[src/rtl/writeback_pkg.sv]
// Shared definitions for the memory-to-writeback bundle and the writeback FSM.
// The memory stage builds W_in with pack_bundle so both ends agree on field positions.
package writeback_pkg;

    localparam int W_WIDTH        = 39;
    localparam int DATA_W         = 16;
    localparam int REG_W          = 4;

    localparam int ALU_LSB        = 23;
    localparam int MEM_LSB        = 7;
    localparam int WR_REG_LSB     = 3;
    localparam int HALT_BIT       = 2;
    localparam int REG_WRITE_BIT  = 1;
    localparam int MEM_TO_REG_BIT = 0;

    typedef enum logic {
        RUN    = 1'b0,
        HALTED = 1'b1
    } wb_state_e;

    function automatic logic [W_WIDTH-1:0] pack_bundle(
        input logic [DATA_W-1:0] alu_result,
        input logic [DATA_W-1:0] mem_data,
        input logic [REG_W-1:0]  wr_reg,
        input logic              halt,
        input logic              reg_write,
        input logic              mem_to_reg
    );
        logic [W_WIDTH-1:0] bundle;
        bundle                          = '0;
        bundle[ALU_LSB +: DATA_W]       = alu_result;
        bundle[MEM_LSB +: DATA_W]       = mem_data;
        bundle[WR_REG_LSB +: REG_W]     = wr_reg;
        bundle[HALT_BIT]                = halt;
        bundle[REG_WRITE_BIT]           = reg_write;
        bundle[MEM_TO_REG_BIT]          = mem_to_reg;
        return bundle;
    endfunction

endpackage

[src/rtl/writeback_sat_counter16.sv]
// 16-bit counter that sticks at all-ones instead of wrapping; synchronous reset.
module sat_counter16 (
    input  logic        clk_i,
    input  logic        rst_i,
    input  logic        inc_i,
    output logic [15:0] count_o
);

    logic [15:0] count_q;
    logic [15:0] count_d;

    always_comb begin
        count_d = count_q;
        if (inc_i && (count_q != 16'hFFFF)) begin
            count_d = count_q + 16'd1;
        end
    end

    always_ff @(posedge clk_i) begin
        if (rst_i) begin
            count_q <= 16'h0000;
        end else begin
            count_q <= count_d;
        end
    end

    assign count_o = count_q;

endmodule

[src/rtl/writeback.sv]
// Writeback stage: M/W pipeline register, register-file write port, write-before-read
// bypass, halt FSM and retired-instruction counter.
module writeback
    import writeback_pkg::*;
(
    input  logic               clk,
    input  logic               rst,
    input  logic [W_WIDTH-1:0] W_in,
    input  logic               W_valid,
    input  logic [REG_W-1:0]   rd_reg1,
    input  logic [REG_W-1:0]   rd_reg2,
    input  logic [DATA_W-1:0]  rf_rdata1,
    input  logic [DATA_W-1:0]  rf_rdata2,
    output logic               rf_wr_en,
    output logic [REG_W-1:0]   rf_wr_reg,
    output logic [DATA_W-1:0]  rf_wr_data,
    output logic [DATA_W-1:0]  byp_rdata1,
    output logic [DATA_W-1:0]  byp_rdata2,
    output logic               halted,
    output logic [DATA_W-1:0]  retired
);

    logic [W_WIDTH-1:0] entry_q;
    logic               valid_q;
    wb_state_e          state_q;
    wb_state_e          state_d;

    logic               entryHalt;
    logic               entryRegWrite;
    logic               entryMemToReg;
    logic               inRun;
    logic               bypEn;

    assign entryHalt     = entry_q[HALT_BIT];
    assign entryRegWrite = entry_q[REG_WRITE_BIT];
    assign entryMemToReg = entry_q[MEM_TO_REG_BIT];
    assign inRun         = (state_q == RUN);

    // Once halted the register freezes so the stalled pipeline cannot retire anything.
    always_ff @(posedge clk) begin
        if (rst) begin
            entry_q <= '0;
            valid_q <= 1'b0;
            state_q <= RUN;
        end else begin
            state_q <= state_d;
            if (inRun) begin
                entry_q <= W_in;
                valid_q <= W_valid;
            end
        end
    end

    always_comb begin
        state_d = state_q;
        if (inRun && valid_q && entryHalt) begin
            state_d = HALTED;
        end
    end

    assign rf_wr_reg  = entry_q[WR_REG_LSB +: REG_W];
    assign rf_wr_data = entryMemToReg ? entry_q[MEM_LSB +: DATA_W]
                                      : entry_q[ALU_LSB +: DATA_W];
    assign rf_wr_en   = valid_q & entryRegWrite & ~entryHalt
                      & (rf_wr_reg != '0) & inRun;

    // Bypass is masked during reset so raw register-file data always passes through.
    assign bypEn      = rf_wr_en & ~rst;
    assign byp_rdata1 = (bypEn && (rd_reg1 == rf_wr_reg)) ? rf_wr_data : rf_rdata1;
    assign byp_rdata2 = (bypEn && (rd_reg2 == rf_wr_reg)) ? rf_wr_data : rf_rdata2;

    assign halted     = (state_q == HALTED);

    sat_counter16 u_retired (
        .clk_i   (clk),
        .rst_i   (rst),
        .inc_i   (inRun & valid_q),
        .count_o (retired)
    );

endmodule

[config.mk]
export PLATFORM = ihp-sg13g2
export DESIGN_NAME = writeback
export DESIGN_NICKNAME = d
export VERILOG_FILES = /design/src/rtl/writeback_pkg.sv /design/src/rtl/writeback_sat_counter16.sv /design/src/rtl/writeback.sv
export SDC_FILE = /design/constraint.sdc
export NUM_CORES = 1
export LEC_CHECK = 0
export BUFFER_PORTS_ARGS = -buffer_cell sg13g2_buf_2
export CAP_MARGIN = 25
export CELL_PAD_IN_SITES_DETAIL_PLACEMENT = 1
export CELL_PAD_IN_SITES_GLOBAL_PLACEMENT = 1
export CORE_MARGIN = 17
export CORE_UTILIZATION = 38
export DETAILED_ROUTE_END_ITERATION = 7
export GPL_ROUTABILITY_DRIVEN = 0
export PLACE_DENSITY = 0.88
export SLEW_MARGIN = 20
export SYNTH_ARGS = -nofsm -noshare
export SYNTH_HDL_FRONTEND = slang
export SYNTH_HIERARCHICAL = 1
export SYNTH_SLANG_ARGS = --single-unit
[constraint.sdc]
create_clock -name clk -period 1.9 [get_ports clk]
set_clock_uncertainty 0.1 [all_clocks]
set_input_delay 0.38 -clock clk [delete_from_list [all_inputs] [get_ports clk]]
set_output_delay 0.38 -clock clk [all_outputs]
set_load 0.005 [all_outputs]
## After elaboration in Yosys (flattened, before gate mapping)

Cells that the tools add are included.

- $add $sub $neg: 1
- Reductions and logical operators: 6
- Bitwise gates (word level): 9
- Multiplexer cells: 3
- Equality and inequality tests: 3

Operator list:

| operator | number |
|---|---|
| $mux 16 | 3 |
| $add 16x1->16 const B | 1 |
| $ne 16x16->1 const B | 1 |
| $eq 4x4->1 | 2 |
| $and 1x1->1 | 6 |
| $logic_and 1x1->1 | 5 |
| $reduce_bool 4->1 | 1 |
| $not 1->1 | 3 |

- Output and inout port bits: 70
- Bits in registers: 57

## Depth between registers and ports, before layout

Gate-level depths: netlist of run 1.

- Depth after elaboration: 7
- Depth in mapped cells: 7

## Modules after synthesis

Netlist of run 1, hierarchy kept.

Modules (own cells, without submodules):

| module | area each (µm²) | seq. area each (µm²) | cells an instance | times used |
|---|---|---|---|---|
| writeback | 4358.2 | 2008.5 | 252 | 1 |
| sat_counter16 | 1571.3 | 783.8 | 96 | 1 |

## Worst setup path after synthesis of run 1

No wires, ideal clock.

- Path type: input to output
- From: input rst
- To: output byp_rdata1[10]
- Setup slack: 0.325 ns
- Arrival: 1.095 ns
- Stages: 5
- Path through: buf_1 > nor4_2 > nand2_2 > buf_8 > mux2_1

- Word-level cells in the longest chain between the ends: 4

Ends and longest elaborated chain:

| element | line | source |
|---|---|---|
| start, declared | writeback.sv:7 | `input logic rst,` |
| $not 1->1 | writeback.sv:68 | `assign bypEn = rf_wr_en & ~rst;` |
| $and 1x1->1 | writeback.sv:68 |  |
| $logic_and 1x1->1 | writeback.sv:69 | `assign byp_rdata1 = (bypEn && (rd_reg1 == rf_wr_reg)) ? rf_wr_data : rf_rdata1;` |
| $mux 16 | writeback.sv:69 |  |
| end, declared | writeback.sv:17 | `output logic [DATA_W-1:0] byp_rdata1,` |

Every way passes these cells.

## Worst setup path after layout of run 1

- From: register state_q (netlist: halted)
- To: output byp_rdata1[3]

- Word-level cells in the longest chain between the ends: 5

Ends and longest elaborated chain:

| element | line | source |
|---|---|---|
| start, declared | writeback.sv:25 | `wb_state_e state_q;` |
| start signal, assigned | writeback.sv:46 | `state_q <= state_d;` |
| $not 1->1 | writeback.sv:37 | `assign inRun = (state_q == RUN);` |
| $and 1x1->1 | writeback.sv:65 | `& (rf_wr_reg != '0) & inRun;` |
| $and 1x1->1 | writeback.sv:68 |  |
| $logic_and 1x1->1 | writeback.sv:69 |  |
| $mux 16 | writeback.sv:69 |  |

Every way passes these cells.

==> results of run 1 <==
## worst min-delay path, delay by kind of cell
kind / cells / cell delay (ps)
simple gates: 1 / 30
compound gates: 1 / 50
buf+inv: 1 / 60
## registers in the layout (all words and copies together), names as in the netlist
signal	flops
entry_q	39
halted	1
u_retired/count_o	16
valid_q	1
## kinds of logic after synthesis
| family | synth area share [%] |
|---|---|
| AND/OR/NAND/NOR | 20.96 |
| AO/OA/AOI/OAI | 9.853 |
| flip-flops | 47.09 |
| multiplexers | 15.61 |
| buffers and inverters | 4.284 |
| XOR/XNOR | 1.958 |
| other | 0.2448 |
## layer usage
metal   share of wire [%]  vias up
Metal5               0.12        -
Metal4               0.99        2
Metal3                 43       30
Metal2                 56     1387
Metal1                  -     1671
## cell type report
class	count	area (sq um)
fill	1058	6742
multi-input combinational	259	2907
sequential	57	2801
timing repair buffer	187	1706
tie	57	413.7
clock buffer	17	391.9
clock inverter	7	38.10
inverter	7	38.10
## power breakdown
part	internal [mW]	switching [mW]
Clock	0.643	0.358
Combinational	0.154	0.130
Sequential	1.68	0.0269
Total	2.48	0.515
## metrics by stage
stage / setup TNS (ps) / cells / instance area [sq um] / worst slack (ps) / total power, mW
after floorplan: 0 / 403 / 6329 / 324.5 / 1.851
after global placement: 0 / 560 / 7724 / 104.9 / 1.985
after detailed placement: 0 / 560 / 7724 / 73.80 / 1.999
after CTS: 0 / 586 / 8230 / 14.28 / 3.016
after global routing: -28.98 / 591 / 8295 / -11.45 / 3.120
final: 0 / 591 / 8295 / 102.0 / 2.997
## cell usage in the layout, fill, tap and decap left out, types with 3 or more instances in the layout
cell / n
nand2_2: 3
nand2_1: 44
nand3_1: 7
mux2_1: 51
dfrbpq_1: 52
nor4_2: 5
buf_8: 19
buf_1: 28
o21ai_1: 10
xor2_1: 8
and4_1: 3
dfrbpq_2: 5
nand4_1: 5
buf_4: 4
inv_1: 14
and2_1: 4
nor3_1: 3
buf_2: 153
nor2b_1: 4
nor2_1: 7
nand2b_1: 41
tiehi: 57
a21oi_1: 53
## what timing repair did
| action | CTS | global route |
|---|---|---|
| setup endpoints to repair | 24 | 26 |
| setup buffers | 2 | 5 |
| resized for setup | 5 | 6 |
| pin swaps | 3 | 4 |
## final timing paths
path         slack (ps)                startpoint  cells past startpoint                                end
max                 100       halted$_SDFFE_PP0P_                      7                      byp_rdata1[3]
max reg2reg         530       halted$_SDFFE_PP0P_                      7  u_retired/count_o[6]$_SDFFE_PP0P_
min                 130                  W_in[32]                      3           entry_q[32]$_SDFFE_PP0N_
min reg2reg         200  entry_q[35]$_SDFFE_PP0N_                      2           entry_q[35]$_SDFFE_PP0N_
==> out/qor.yml, run 1 <==
diodes: 0
cts_inserted_buffers: 17
synth_cell_types: 27
area_delta_synth_final_pct: 39.90
min_period_over_period_pct: 94.63
finalWirelength_mm: 15.41
h-tree-depth: 4
period_needed_ps: 1798
critical_path_buf_inv_count: 3
grt_busiest_layer: "Metal2"
yosysTopAreaCell: "dfrbpq_1"
hp-class: "in2reg"
cp-start-kind: "register"
hold_buffers: 0
final_core_util_pct: 55.16
finalHoldWorstSlack_ps: 134.7
status: "finished with violations"
grt_use_total_pct: 8.216
finalHoldViolCount: 0
drv_cap: 0
cts_root_buf: "buf_4"
io_pins: 152
grt_pass1_wl_mm: 23.65
irDropWorstVdd_mv: 4.393
drive_gt1_share_pct: 32.83
fp-row-count: 32
hpwl_mm: 12.65
synth_top_area_share_pct: 47.09
overflow: 0
routedWlPerCell_um: 26.07
arrival_ps: 1320
endpoint_kind: "output pin"
drt-metal2-wl_mm: 8.589
netlist_area_sq_um: 5929
vias: 3090
drv_fanout: 1
synth_area_leaders: "dfrbpq_1, mux2_1, a21oi_1, nand2b_1, nand2_1"
fmax_mhz: 556.2
fin_nets: 668
drtIter0Drc: 105
crit_chain: "nand2b_2 > nor4_2 > nand2_2 > buf_4 > buf_2 > mux2_1 > buf_2"
clock_latency_ps: 330
setup_violations: 0
route.metal3.wl_mm: 6.648
crit_family: "simple AND/OR/NAND/NOR gates"
via_per_inst: 5.228
worst-path-max-fanout: 4
cts.sink_count: 57
syn_inst: 348
crit_slowest_cell: "nor4_2"
grt_max_degree: 17
drc: 0
coreArea_sq_um: 15040
synth_area_per_cell_sq_um: 17.04
synth_ff_type: "dfrbpq_1"
dr.pass1.iters: 4
cts_tree: "built"
antenna_found_initial: 0
first_global_vias: 3268
criticalPathCategory: "reg2out"
tightest_slew_ps: 246.9
ys_seq_elements: 57
die_h_um: 158.9
cts_buffer_depth: 2
slowest_delay_ps: 210
portBuffers: 151
postRouteAntennaNets: 0
die_area_sq_um: 25250
start_util_pct: 39.43
grt_util_metal3_pct: 12.30
synth_most_common_cell: "dfrbpq_1"
cp_data_required_time_ps: 1420
taps: 0
die_x_um: 158.9
grt_use_metal4_pct: 0
metal4_length_um: 152
crit_top_cell: "buf_2"
seq_area_frac_synth_pct: 47.09
power_density_nw_per_um2: 361.3
cts.clk_slew.worst_paths_ps: 30
synth_common_cells: "dfrbpq_1, a21oi_1, mux2_1"
gr-usage-metal2_pct: 21.72
violations: "fanout limit"
slew_headroom_pct: 90.15
yosys_warnings: 4
maxSlewViolCount: 0
power.leakage_nw: 409.4
(Power assumes the default switching activity.)
==> run 2, diff against run 1 <==
--- a/config.mk
+++ b/config.mk
@@ -11,9 +11,11 @@
 export CELL_PAD_IN_SITES_GLOBAL_PLACEMENT = 1
 export CORE_MARGIN = 17
 export CORE_UTILIZATION = 38
+export CTS_BUF_LIST = sg13g2_buf_16
 export DETAILED_ROUTE_END_ITERATION = 7
 export GPL_ROUTABILITY_DRIVEN = 0
 export PLACE_DENSITY = 0.88
+export SKIP_LAST_GASP = 1
 export SLEW_MARGIN = 20
 export SYNTH_ARGS = -nofsm -noshare
 export SYNTH_HDL_FRONTEND = slang
==> out/qor.yml, run 2 (synthesis results as in run 1) <==
status: "finished with violations"
violations: "fanout limit"
cts.sink_count: 57
overflow: 0
final_core_util_pct: 57.15
routedWlPerCell_um: 28.32
slew_headroom_pct: 89.68
r2r-end: "entry_q[16]$_SDFFE_PP0N_"
drv_fanout: 1
finalHoldWorstSlack_ps: 201.3
crit_family: "simple AND/OR/NAND/NOR gates"
placedCellCount: 560
io_pins: 152
crit_slowest_cell: "dfrbpq_1"
hpwl_mm: 12.65
h-tree-depth: 4
drive_gt1_share_pct: 30.96
grt_pass1_wl_mm: 25.03
drtIter0Drc: 161
worstHoldStart: "entry_q[8]$_SDFFE_PP0N_"
route.metal3.wl_mm: 6.985
hold_path_end: "entry_q[8]$_SDFFE_PP0N_"
finalWirelength_mm: 16.74
drc: 0
whs_path_depth: 2
metal4_length_um: 231
area_delta_synth_final_pct: 44.95
endpoint_kind: "output pin"
cts_inserted_buffers: 17
fin_nets: 668
die_x_um: 158.9
worst-path-max-fanout: 8
nFillCells: 1019
finalHoldViolCount: 0
via_per_inst: 5.467
maxSlewViolCount: 0
dr.pass1.iters: 4
min_period_over_period_pct: 93.93
largest_reg_flops: 39
criticalPathCategory: "reg2out"
critical_path_buf_inv_count: 2
setup_violations: 0
hp-class: "reg2reg"
final_common_cell: "buf_2"
arrival_ps: 1300
vias: 3231
irDropWorstVdd_mv: 6.400
ff2ff_setup_slack_ps: 530
r2r-start: "halted$_SDFFE_PP0P_"
final_cells: 591
drv_cap: 0
design_power_total_mw: 3.776
regMostFlops: "entry_q"
grt_use_total_pct: 8.781
clock_latency_ps: 210
cts.clk_slew.worst_paths_ps: 20
period_needed_ps: 1785
die_area_sq_um: 25250
cp_data_required_time_ps: 1420
postRouteAntennaNets: 0
drt-metal2-wl_mm: 9.523
cp-start-kind: "register"
cts_tree: "built"
coreArea_sq_um: 15040
final.setup.tns_ps: 0
layout_common_cells: "buf_2, dfrbpq_1, tiehi"
cts_buffer_depth: 2
power_density_nw_per_um2: 439.3
fp-row-count: 32
taps: 0
worstRegToRegCells: 7
diodes: 0
cts_root_buf: "buf_16"
portBuffers: 151
grt_max_degree: 17
start_util_pct: 39.43
first_global_vias: 3322
slowest_delay_ps: 220
antenna_found_initial: 0
die_h_um: 158.9
fmax_mhz: 560.3
power.leakage_nw: 402.9
crit_chain: "xor2_1 > nor4_1 > nand2_2 > buf_4 > mux2_1 > buf_2"
tightest_slew_ps: 258.7
==> run 2: cell types whose count changed in the layout (fill, tap and decap cells not counted) <==
cell,previous run,this run
buf_1,28,31
nor4_2,5,3
buf_2,153,152
dfrbpq_1,52,57
buf_8,19,0
buf_16,0,17
dfrbpq_2,5,0
nand2b_1,41,42
nand2b_2,2,1
nor4_1,2,4
==> run 2: worst max-delay path by stage <==
stage | startpoint | to | cells after the start
after floorplan | rst | byp_rdata1[10] | 5
after global placement | rd_reg1[2] | byp_rdata1[6] | 7
after detailed placement | rd_reg1[2] | byp_rdata1[11] | 7
after CTS | entry_q[4]$_SDFFE_PP0N_ | byp_rdata1[11] | 6
after global routing | entry_q[4]$_SDFFE_PP0N_ | byp_rdata1[5] | 6
final | entry_q[5]$_SDFFE_PP0N_ | byp_rdata1[6] | 6
==> run 2: power by group <==
part	internal [mW]	switching (mW)
logic	0.151	0.134
registers	1.69	0.0287
clock network	1.30	0.478
total	3.13	0.641
==> run 2: through the flow <==
step / area (sq um) / worst slack, ps
5_1_grt: 8595 / -9.693
6_report: 8595 / 115.3
2_1_floorplan: 6329 / 324.5
4_1_cts: 8533 / 34.23
3_3_place_gp: 7724 / 104.9
3_5_place_dp: 7724 / 73.80
==> run 2: what timing repair did <==
| action | CTS | global route |
|---|---|---|
| hold buffers | 0 | 0 |
| setup buffers | 0 | 7 |
| gates resized for setup | 0 | 1 |
| setup endpoints to repair | 0 | 17 |
==> run 2: worst reg2reg max path, stage delays in order (launching register included) <==
cell and delay [ps]:
dfrbpq_1 170, buf_1 150, buf_1 150, buf_1 180, buf_1 150, buf_1 170, nand2b_1 120, a21oi_1 70
==> run 2: metal layers <==
| layer | up-vias | share of wire (%) | GRT usage [%] |
|---|---|---|---|
| Metal1 | 1668 | - | - |
| Metal2 | 1518 | 57 | 23.77 |
| Metal3 | 45 | 42 | 12.72 |
| Metal4 | 0 | 1.4 | 0 |
| Metal5 | - | 0 | 0 |
==> run 2: area by class of cell <==
| type | count | area (sq um) | share of cell area (%) |
|---|---|---|---|
| Sequential cell | 57 | 2792 | 32.49 |
| Clock inverter | 7 | 38.10 | 0.4433 |
| Timing Repair Buffer | 187 | 1662 | 19.34 |
| Inverter | 7 | 38.10 | 0.4433 |
| Tie cell | 57 | 413.7 | 4.813 |
| Clock buffer | 17 | 771.1 | 8.972 |
| Multi-Input combinational cell | 259 | 2879 | 33.50 |
